`src/rtl/adder_pipe.sv`:
```
// Pipelined WIDTH-bit ripple-carry adder/subtractor, STAGES carry segments, valid/ready stream.
// Define ADDER_PIPE_OVF_EN to build the signed-overflow output; otherwise ovf is tied to 0.
module adder_pipe #(
    parameter int WIDTH  = 32,
    parameter int STAGES = 4
) (
    input  logic             clk,
    input  logic             rst,
    input  logic             in_valid,
    output logic             in_ready,
    input  logic [WIDTH-1:0] a,
    input  logic [WIDTH-1:0] b,
    input  logic             cin,
    input  logic             sub,
    output logic             out_valid,
    input  logic             out_ready,
    output logic [WIDTH-1:0] sum,
    output logic             c_out,
    output logic             ovf
);
    localparam int SEG = WIDTH / STAGES;
    localparam int SW  = SEG + 1;

    logic              stall;
    logic              adv;
    logic [WIDTH-1:0]  b_eff;
    logic [STAGES:0]   vld_pipe;

    assign stall       = out_valid && !out_ready;
    assign in_ready    = !stall;
    assign adv         = !stall;
    assign b_eff       = sub ? ~b : b;
    assign vld_pipe[0] = in_valid;

    for (genvar k = 0; k < STAGES; k++) begin : g_st
        localparam int LO  = k * SEG;
        localparam int REM = WIDTH - LO;

        logic             c_in;
        logic [WIDTH-1:0] r_in;
        logic [REM-1:0]   b_in;
        logic [SW-1:0]    seg_sum;
        logic [WIDTH-1:0] r_d;
        logic             vld_q;
        logic             cy_q;
        // Low bits carry finished sum slices, high bits the not-yet-consumed slices of a.
        logic [WIDTH-1:0] r_q;

        if (k == 0) begin : g_src
            assign c_in = sub | cin;
            assign r_in = a;
            assign b_in = b_eff;
        end else begin : g_src
            assign c_in = g_st[k-1].cy_q;
            assign r_in = g_st[k-1].r_q;
            assign b_in = g_st[k-1].g_fwd.b_q;
        end

        assign seg_sum = {1'b0, r_in[LO +: SEG]} + {1'b0, b_in[SEG-1:0]} + SW'(c_in);

        always_comb begin
            r_d            = r_in;
            r_d[LO +: SEG] = seg_sum[SEG-1:0];
        end

        // Data registers load only with a valid beat so bubbles never pull X inward.
        always_ff @(posedge clk or posedge rst) begin
            if (rst) begin
                vld_q <= 1'b0;
                cy_q  <= 1'b0;
                r_q   <= '0;
            end else if (adv) begin
                vld_q <= vld_pipe[k];
                if (vld_pipe[k]) begin
                    cy_q <= seg_sum[SEG];
                    r_q  <= r_d;
                end
            end
        end

        assign vld_pipe[k+1] = vld_q;

        if (k < STAGES - 1) begin : g_fwd
            logic [REM-SEG-1:0] b_q;
            always_ff @(posedge clk or posedge rst) begin
                if (rst)                     b_q <= '0;
                else if (adv && vld_pipe[k]) b_q <= b_in[REM-1:SEG];
            end
        end

`ifdef ADDER_PIPE_OVF_EN
        // The operand MSBs are still unconsumed at the last stage, so ovf lines up with sum.
        if (k == STAGES - 1) begin : g_ovf
            logic ovf_q;
            always_ff @(posedge clk or posedge rst) begin
                if (rst) begin
                    ovf_q <= 1'b0;
                end else if (adv && vld_pipe[k]) begin
                    ovf_q <= (r_in[WIDTH-1] == b_in[REM-1]) && (seg_sum[SEG-1] != r_in[WIDTH-1]);
                end
            end
        end
`endif
    end

    assign out_valid = vld_pipe[STAGES];
    assign sum       = g_st[STAGES-1].r_q;
    assign c_out     = g_st[STAGES-1].cy_q;
`ifdef ADDER_PIPE_OVF_EN
    assign ovf       = g_st[STAGES-1].g_ovf.ovf_q;
`else
    assign ovf       = 1'b0;
`endif

endmodule

```
`config.mk`:
```
export PLATFORM = asap7
export DESIGN_NAME = adder_pipe
export DESIGN_NICKNAME = d
export VERILOG_FILES = /design/src/rtl/adder_pipe.sv
export SDC_FILE = /design/constraint.sdc
export NUM_CORES = 1
export LEC_CHECK = 0
export BUFFER_PORTS_ARGS = -buffer_cell BUFx4_ASAP7_75t_R
export CORE_AREA = 1 1 17.1 17.3
export CORNER = TC
export CTS_CLUSTER_DIAMETER = 10
export DETAILED_ROUTE_END_ITERATION = 12
export DIE_AREA = 0 0 18.1 18.3
export GPL_TIMING_DRIVEN = 0
export PLACE_DENSITY_LB_ADDON = 0.3
export SYNTH_ARGS = -nofsm -noshare
export SYNTH_HDL_FRONTEND = slang
export SYNTH_SLANG_ARGS = --single-unit
```
`constraint.sdc`:
```
# times in ps, capacitances in fF
create_clock -name clk -period 560 [get_ports clk]
set_clock_uncertainty 15 [all_clocks]
set_input_delay 112 -clock clk [delete_from_list [all_inputs] [get_ports clk]]
set_output_delay 112 -clock clk [all_outputs]
set_load 5 [all_outputs]
```
==> reports/metrics.csv, run 1 <==
stage;metric;value;unit
run;drv_cap;0;
cts;clk_pin_slew;19;ps
timing;period_minus_slack;478;ps
die;chipHeight;18.3;µm
finish;drive_above_1_share;41.9;%
die;fp.dieW;18.1;µm
critical_path;worstSetupEndpointType;register;
synthesis;ys_seq_elements;184;
critical_path;cp_top_family;buffers and inverters;
place;hpwl;1770;µm
timing;whs;39.7;ps
timing;fin_crit_sh;85.4;%
finish;final_area;166;µm²
timing;tightest_slew;100;ps
cts;cts_tree;done;
place;place_area;161;µm²
cts;htreeDepth;4;
synthesis;synth_area_leaders;DFFASRHQNx1 51%, OA21x2 8.4%, NAND2x1 7.0%, AOI21x1 6.1%, XOR2x2 4.9%;
cts;postCtsSetupRepairBufs;0;
timing;finalMaxSlewViolations;0;
routing;drt_wl_total;2240;µm
finish;nNetsFinal;1242;
finish;syn_to_final_growth;20.3;%
critical_path;worst_setup_path_start_kind;input port;
power;vdd_drop_max;5080;µV
timing;finalSetupViolations;0;
place;io_buffers;100;
cts;cts_sinks;184;
synthesis;yosysMostFrequentCell;DFFASRHQNx1;
routing;drtIter0Drc;189;
die;core;260;µm²
routing;m2_length;871;µm
die;dieArea;331;µm²
synthesis;syn-instance-count;856;
synthesis;yosys_warnings;1;
synthesis;synth_cell_type_count;36;
cts;cts_root_buf;BUFx4;
critical_path;path_cells;BUFx4 -> BUFx6f -> BUFx2 -> BUFx2 -> XNOR2x2 -> FAx1 -> FAx1 -> INVx1 -> AO221x1 -> OA21x2 -> OA21x2 -> AND3x1 -> OA31x2;
routing;drc;0;
synthesis;yosysTopAreaCell;DFFASRHQNx1;
finish;fin_util;63.7;%
synthesis;async_reset_ff_share;100;%
critical_path;cp.required;605;ps
synthesis;avgSynthCellArea;0.161;µm²
timing;rsz0062_at_grt;false;
timing;fmax;2090;MHz
critical_path;crit_fanout;10;
power;p_leak;115;nW
routing;dr_wl_m4;215;µm
cts;cts_hold_buf;0;
critical_path;cpPeakStageDelay;47;ps
routing;vias;8210;
die;ios;106;
timing;relSlewSlack;68.7;%
routing;firstDrtPassIters;4;
timing;hold_viol;0;
cts;cts_buffer_depth;2;
timing;tns;0;ps
critical_path;arrival;524;ps
synthesis;synth_common_cells;184 x DFFASRHQNx1, 113 x OA21x2, 110 x NAND2x1, 76 x INVx1, 72 x AOI21x1;
power;powerDensity;11400;nW/µm²
run_status;outcome;finished, final reports clean;
die;start_util;53.0;%
global_route;grt_usage;8.73;%
critical_path;worst-setup-path-type;input port to register;
global_route;grt_first_pass_wirelength;3780;µm
global_route;grt_pass1_vias;7725;
place;place_congestion;0.547;
routing;detail_route.vias_per_cell;6.35;
cts;clk-insertion-delay-late;86;ps
routing;antenna_left;0;
synthesis;synthFlopType;DFFASRHQNx1;
critical_path;cp_num_buf_inv;5;
die;placementRows;60;
global_route;grt_max_degree;73;
finish;antennaDiodeCount;0;
cts;cts_buffers;17;
critical_path;cp_slowest_cell;BUFx2;
routing;wl_per_cell;1.73;µm
cts;postCtsResizedCells;0;
global_route;grt-ovfl-total;0;
min_path;hp-class;input port to register;
synthesis;synth_area;138;µm²
routing;dr_wl_m3;1100;µm
synthesis;yosysSeqAreaShare;50.7;%
synthesis;synth.top_cell.area_share;50.7;%
[power breakdown]
part           internal, mW  leakage (nW)  switching [mW]
Clock                 0.154          6.86           0.142
Sequential            0.627          35.2           0.130
Combinational         0.437          73.4           0.397
[stage by stage]
stage | power, mW | setup WS [ps] | std cells
finish | 1.89 | 82.0 | 1293
global route | 1.96 | 68.7 | 1293
CTS | 1.90 | 81.8 | 1293
detailed placement | 1.61 | 0.834 | 1262
global placement | 1.59 | 5.73 | 1259
floorplan | 1.46 | 60.4 | 1039
[cells in the final DEF, fill, tap and decap left out, drive strengths merged]
master	Yosys	final
OA211	7	7
DFFASRHQN	184	184
NOR2	11	11
MAJ	29	29
OAI21	3	3
FA	11	11
TIEHI	1	184
NAND2	110	110
AOI22	1	1
NAND3	1	1
AND2	70	70
OAI22	2	2
XOR2	42	42
OR3	5	5
AO21	8	8
OR2	10	10
AO22	1	1
OA22	3	3
OA21	113	113
AOI21	72	72
TIELO	1	1
XNOR2	30	30
INV	78	88
AO221	7	7
AOI211	1	1
AOI221	1	1
OA31	1	1
BUF	47	171
AND3	6	6
[logic make-up (layout without fill, tap and decap cells)]
| group | Yosys count | after routing | share of synthesized area, % |
|---|---|---|---|
| adders and majority gates | 40 | 40 | 4.40 |
| other | 2 | 185 | 0.0636 |
| AOI/OAI and AO/OA | 220 | 220 | 17.7 |
| xor gates and xnor gates | 72 | 72 | 8.40 |
| buffers and inverters | 125 | 259 | 5.06 |
| and+or+nand+nor | 213 | 213 | 13.7 |
| DFF | 184 | 184 | 50.7 |
[sequential cells by signal (all words and copies together), names as in the netlist]
register        cells
g_st.r_q           96
g_st.g_fwd.b_q     48
sum                32
g_st.cy_q           3
g_st.vld_q          3
c_out               1
out_valid           1
[path summary, 6_finish.rpt]
check                                     from               to  slack, ps  cells past startpoint
max in group asynchronous                  rst   g_st[0].r_q[6]        353                      5
min in group asynchronous                  rst          sum[18]         45                      3
worst min register to register  g_st[1].r_q[8]   g_st[1].r_q[8]         42                      1
worst max register to register    g_st[1].cy_q  g_st[2].r_q[23]        142                     12
worst min-delay path                     a[16]  g_st[0].r_q[16]         40                      2
worst max-delay path                       sub   g_st[0].r_q[6]         82                     13
[layout make-up]
| class | count | area (µm²) |
|---|---|---|
| clock buffers | 21 | 3.99 |
| plain buffers | 47 | 3.53 |
| inverters | 78 | 3.50 |
| tie cells | 185 | 8.09 |
| well taps | 120 | 3.50 |
| clock inverters | 10 | 0.846 |
| flip-flops and latches | 184 | 69.8 |
| fillers | 1306 | 94.3 |
| repair buffers | 103 | 11.5 |
| multi-input cells | 545 | 60.8 |
[per-layer routing]
metal	track usage (%)	share of wire (%)
M2	21.9	39
M3	16.4	49
M4	2.82	9.6
M5	2.26	2.7
M6	0	0
M7	0	0
Note: power is estimated with default switching activity, not from simulation.
==> run 2, diff against run 1 <==
CORE_AREA = 1 1 17.9 18.1   (was 1 1 17.1 17.3)
DIE_AREA = 0 0 18.9 19.1   (was 0 0 18.1 18.3)
clock period = 539 ps   (was 560 ps; I/O delays follow)
==> run 2 against run 1 <==
  * Clock power increased by 12%
  * Sequential power increased by 3.8%
  * Largest cell class unchanged
  * Combinational power increased by 3.5%
  * First-iteration DRC count increased by 2.6%
  * Total power increased by 5.0%
  * Via count decreased by 1.1%
  * Highest routed layer unchanged
  * Flip-flop and latch count unchanged
  * Global-route usage decreased by 0.68 points
  * Critical path depth unchanged
  * Worst setup slack got worse by 17 ps
  * Final cell count increased by 0.54%
  * Worst hold slack got worse by 19 ps
==> reports/metrics.csv, run 2 (synthesis gave the netlist of run 1 again) <==
stage;metric;value;unit;change
die;ios;106;;unchanged
cts;postCtsSetupRepairBufs;0;;unchanged
critical_path;reg2reg_slack;126;ps;was 142 ps
run_status;outcome;finished, final reports clean;;unchanged
routing;detail_route.vias_per_cell;6.25;;was 6.35
power;p_int;1.27;mW;was 1.22 mW
timing;tns;0;ps;unchanged
timing;fin_crit_sh;87.9;%;
power;power_frac_comb;43.6;%;was 44.2%
finish;nNetsFinal;1242;;unchanged
routing;drt_wl_total;2260;µm;was 2240 µm
power;p_leak;116;nW;was 115 nW
critical_path;worst-setup-path-type;input port to register;;unchanged
place;hpwl;1840;µm;was 1770 µm
routing;vias;8122;;was 8210
cts;cts_sinks;184;;unchanged
finish;fin_util;58.4;%;was 63.7%
global_route;grt_max_degree;56;;was 73
cts;cts_hold_buf;0;;unchanged
timing;rsz0062_at_grt;false;;unchanged
cts;cts_root_buf;BUFx4;;unchanged
place;io_buffers;100;;unchanged
timing;whs;21.2;ps;was 39.7 ps
global_route;grt_first_pass_wirelength;3780;µm;about the same
routing;firstDrtPassIters;4;;unchanged
timing;tightest_slew;103;ps;was 100 ps
place;dp.cells;1268;;was 1262
global_route;grt_usage;8.04;%;was 8.73%
timing;finalMaxSlewViolations;0;;unchanged
timing;relSlewSlack;67.7;%;was 68.7%
power;vdd_drop_max;3880;µV;was 5080 µV
critical_path;worst_setup_path_start_kind;input port;;unchanged
critical_path;reg2regPathDepth;12;;unchanged
cts;htreeDepth;4;;unchanged
routing;drtIter0Drc;194;;was 189
power;powerDensity;11800;nW/µm²;was 11400 nW/µm²
timing;period_minus_slack;474;ps;
timing;finalWorstSetupSlack;65.0;ps;was 82.0 ps
routing;drc;0;;unchanged
routing;wl_per_cell;1.74;µm;was 1.73 µm
routing;antenna_left;0;;unchanged
power;p_sw_share;36.1;%;was 35.4%
place;place_area;161;µm²;about the same
cts;cts_buffers;17;;unchanged
global_route;grt_pass1_vias;7623;;was 7725
critical_path;reg2reg_to;sum[31];;was g_st[2].r_q[23]
die;core;287;µm²;was 260 µm²
critical_path;arrival;521;ps;was 524 ps
timing;fmax;2110;MHz;
critical_path;reg2reg_from;g_st[2].cy_q;;was g_st[1].cy_q
cts;postCtsResizedCells;0;;unchanged
power;pwr-share-seq;39.7;%;was 40.1%
critical_path;cp.required;586;ps;was 605 ps
power;total_power;1.98;mW;was 1.89 mW
finish;regMostFlops;g_st.r_q;;unchanged
finish;drive_above_1_share;41.9;%;about the same
finish;final_area;167;µm²;was 166 µm²
die;dieArea;361;µm²;was 331 µm²
die;fp.dieW;18.9;µm;was 18.1 µm
finish;syn_to_final_growth;21.7;%;was 20.3%
finish;largest_register_ffs;96;;unchanged
cts;cts_buffer_depth;2;;unchanged
finish;final_cells;1300;;was 1293
place;place_congestion;0.559;;was 0.547
timing;finalSetupViolations;0;;unchanged
die;chipHeight;19.1;µm;was 18.3 µm
cts;clk_pin_slew;18;ps;was 19 ps
run;drv_cap;0;;unchanged
place;pre_cts_slack;-18.9;ps;was 0.834 ps
die;start_util;48.0;%;was 53.0%
cts;clk-insertion-delay-late;87;ps;was 86 ps
global_route;grt-ovfl-total;0;;unchanged
finish;antennaDiodeCount;0;;unchanged
cts;cts_tree;done;;unchanged
power;p_clk_share;16.7;%;was 15.7%
timing;hold_viol;0;;unchanged
finish;nFillCells;1462;;was 1306
critical_path;crit_fanout;10;;unchanged
min_path;hp-class;input port to async pin;;was input port to register
power;switchingPower;715;µW;was 669 µW
finish;final_cell_mix;184 x DFFASRHQNx1, 184 x TIEHIx1, 113 x OA21x2;;unchanged
die;placementRows;63;;was 60
critical_path;worstSetupEndpointType;register;;unchanged
## run 2: worst max-delay path: stages
cell and delay, ps:
BUFx4 25, BUFx6f 23, BUFx2 39, BUFx2 47, XNOR2x2 47, FAx1 44
FAx1 39, INVx1 15, AO221x1 22, OA21x2 26, OA21x2 27, AND3x1 26
OA31x2 26
## run 2: worst max path at each step
| stage | endpoint | slack, ps | from | cells past startpoint |
|---|---|---|---|---|
| floorplan | g_st[0].r_q[6] | 44 | sub | 12 |
| global placement | g_st[0].r_q[6] | -19 | sub | 13 |
| detailed placement | g_st[0].r_q[6] | -19 | sub | 13 |
| CTS | g_st[0].r_q[6] | 64 | sub | 13 |
| global route | g_st[0].r_q[6] | 52 | sub | 13 |
| finish | g_st[0].r_q[6] | 65 | sub | 13 |
## run 2: layout make-up
class,count,area (µm²),area share (%)
Sequential cell,184,69.8,41.7
Multi-Input combinational cell,545,60.8,36.3
Timing Repair Buffer,103,11.5,6.88
Tie cell,185,8.09,4.83
Clock buffer,19,3.75,2.24
Tap cell,126,3.67,2.19
Buffer,47,3.53,2.11
Inverter,78,3.50,2.09
Clock inverter,13,2.80,1.67
## run 2: metal layers
layer	up-vias	wire (µm)	global-route usage (%)
M5	0	63	2.15
M7	-	0	0
M4	59	159	2.20
M1	3147	-	-
M6	0	0	0
M3	348	1110	15.8
M2	4568	931	19.5
## run 2: power groups by stage
stage	clock [mW]	combinational [mW]	sequential [mW]
5_1_grt	0.346	0.910	0.799
3_3_place_gp	0	0.856	0.799
6_report	0.331	0.864	0.787
2_1_floorplan	0	0.736	0.779
4_1_cts	0.334	0.871	0.788
3_5_place_dp	0	0.869	0.799
==> run 3, diff against run 2 <==
MAX_ROUTING_LAYER = M5   (was default)
==> run 3 against run 2 <==
  * Sequential share of layout area stayed put
  * Global-route usage is 2.4 points higher
  * Cell area stayed put
  * Core utilization stayed put
  * Combinational power hardly changed
  * Critical path depth stayed put
  * Final cell count stayed put
  * Flip-flop and latch count stayed put
  * Worst hold slack worse by 1.8 ps
  * Die area stayed put
  * Worst setup slack better by 0.55 ps
  * Clock power hardly changed
==> reports/metrics.csv, run 3 (synthesis gave the netlist of run 1 again) <==
stage;metric;value;unit;change
cts;cts_hold_buf;0;;unchanged
power;powerDensity;11800;nW/µm²;about the same
critical_path;reg2regPathDepth;12;;unchanged
finish;nNetsFinal;1242;;unchanged
cts;postCtsResizedCells;0;;unchanged
finish;regMostFlops;g_st.r_q;;unchanged
routing;drc;0;;unchanged
timing;tns;0;ps;unchanged
finish;syn_to_final_growth;21.7;%;unchanged
cts;cts_sinks;184;;unchanged
power;vdd_drop_max;3890;µV;was 3880 µV
critical_path;arrival;520;ps;was 521 ps
finish;drive_above_1_share;41.9;%;unchanged
finish;largest_register_ffs;96;;unchanged
finish;final_cell_mix;184 x DFFASRHQNx1, 184 x TIEHIx1, 113 x OA21x2;;unchanged
cts;cts_buffer_depth;2;;unchanged
routing;dr_wl_m3;1110;µm;unchanged
die;ios;106;;unchanged
timing;rsz0062_at_grt;false;;unchanged
cts;cts_root_buf;BUFx4;;unchanged
global_route;grt_usage;10.5;%;was 8.04%
place;io_buffers;100;;unchanged
critical_path;worstSetupEndpointType;register;;unchanged
cts;postCtsSetupRepairBufs;0;;unchanged
timing;tightest_slew;100;ps;was 103 ps
finish;antennaDiodeCount;0;;unchanged
cts;clk_pin_slew;18;ps;about the same
finish;nFillCells;1462;;unchanged
critical_path;worst-setup-path-type;input port to register;;unchanged
routing;antenna_left;0;;unchanged
run_status;outcome;finished, final reports clean;;unchanged
finish;seqCellArea;69.8;µm²;unchanged
routing;drtIter0Drc;200;;was 194
die;core;287;µm²;unchanged
timing;fin_crit_sh;87.8;%;was 87.9%
routing;firstDrtPassIters;4;;unchanged
timing;finalSetupViolations;0;;unchanged
place;place_area;161;µm²;unchanged
timing;finalWorstSetupSlack;65.6;ps;was 65.0 ps
global_route;grt-ovfl-total;0;;unchanged
timing;hold_viol;0;;unchanged
die;fp.dieW;18.9;µm;unchanged
die;chipHeight;19.1;µm;unchanged
cts;cts_buffers;17;;unchanged
timing;fmax;2110;MHz;about the same
finish;final_cells;1300;;unchanged
critical_path;worst_setup_path_start_kind;input port;;unchanged
finish;multi_input_area;60.8;µm²;unchanged
finish;final_area;167;µm²;unchanged
routing;dr_wl_m4;124;µm;was 159 µm
die;dieArea;361;µm²;unchanged
place;hpwl;1840;µm;unchanged
routing;highest_layer;M5;;unchanged
cts;cts_tree;done;;unchanged
critical_path;crit_fanout;10;;unchanged
place;place_congestion;0.608;;was 0.559
routing;detail_route.vias_per_cell;6.27;;was 6.25
die;placementRows;63;;unchanged
timing;finalMaxSlewViolations;0;;unchanged
cts;clk-insertion-delay-late;87;ps;about the same
place;dp.cells;1268;;unchanged
run;drv_cap;0;;unchanged
place;pre_cts_slack;-19.0;ps;was -18.9 ps
cts;htreeDepth;4;;unchanged
routing;m2_length;965;µm;was 931 µm
global_route;grt_pass1_vias;7604;;was 7623
min_path;hp-class;input port to async pin;;unchanged
global_route;grt_max_degree;56;;unchanged
die;start_util;48.0;%;unchanged
critical_path;cp.required;586;ps;about the same
timing;period_minus_slack;473;ps;was 474 ps
power;p_leak;116;nW;unchanged
global_route;grt_first_pass_wirelength;3790;µm;was 3780 µm
timing;relSlewSlack;68.7;%;was 67.7%
routing;drt_wl_total;2260;µm;about the same
routing;vias;8154;;was 8122
routing;wl_per_cell;1.74;µm;about the same
-- run 3: worst paths after layout --
check / startpoint / end / slack [ps]
min in group clk: a[28] / g_st[0].r_q[28] / 32
min: rst / g_st[0].r_q[25] / 19
max in group asynchronous: rst / sum[1] / 353
max: sub / g_st[0].r_q[6] / 66
max reg2reg: g_st[2].cy_q / sum[31] / 125
min reg2reg: g_st[1].r_q[2] / g_st[1].r_q[2] / 41
-- run 3: routing by layer --
metal | track usage (%) | up-vias
M3 | 15.8 | 339
M5 | 2.02 | 0
M6 | - | 0
M7 | - | -
M4 | 1.78 | 62
M2 | 19.9 | 4606
M1 | - | 3147
-- run 3: critical path, cell delays in order --
cell and delay [ps]:
BUFx4 25, BUFx6f 23, BUFx2 39, BUFx2 47, XNOR2x2 47, FAx1 44, FAx1 39, INVx1 15
AO221x1 22, OA21x2 26, OA21x2 27, AND3x1 26, OA31x2 26
-- run 3: area by class of cell --
class,count,share of cell area [%]
buffer,47,2.11
tie,185,4.83
clock inverter,13,1.67
clock buffer,19,2.24
multi-input combinational,545,36.3
tap,126,2.19
timing repair buffer,103,6.88
sequential,184,41.7
inverter,78,2.09
-- run 3: through the flow --
step	util, %	total power [mW]	hold WS [ps]
6_report	58.4	1.98	19.3
5_1_grt	58.4	2.05	13.6
4_1_cts	58.4	1.99	23.0
3_5_place_dp	56.1	1.67	42.5
3_3_place_gp	55.7	1.65	42.1
2_1_floorplan	-	1.52	40.0
-- run 3: report_power, final --
| part | internal (mW) | switching, mW |
|---|---|---|
| registers | 0.651 | 0.136 |
| clock network | 0.162 | 0.170 |
| logic | 0.454 | 0.409 |
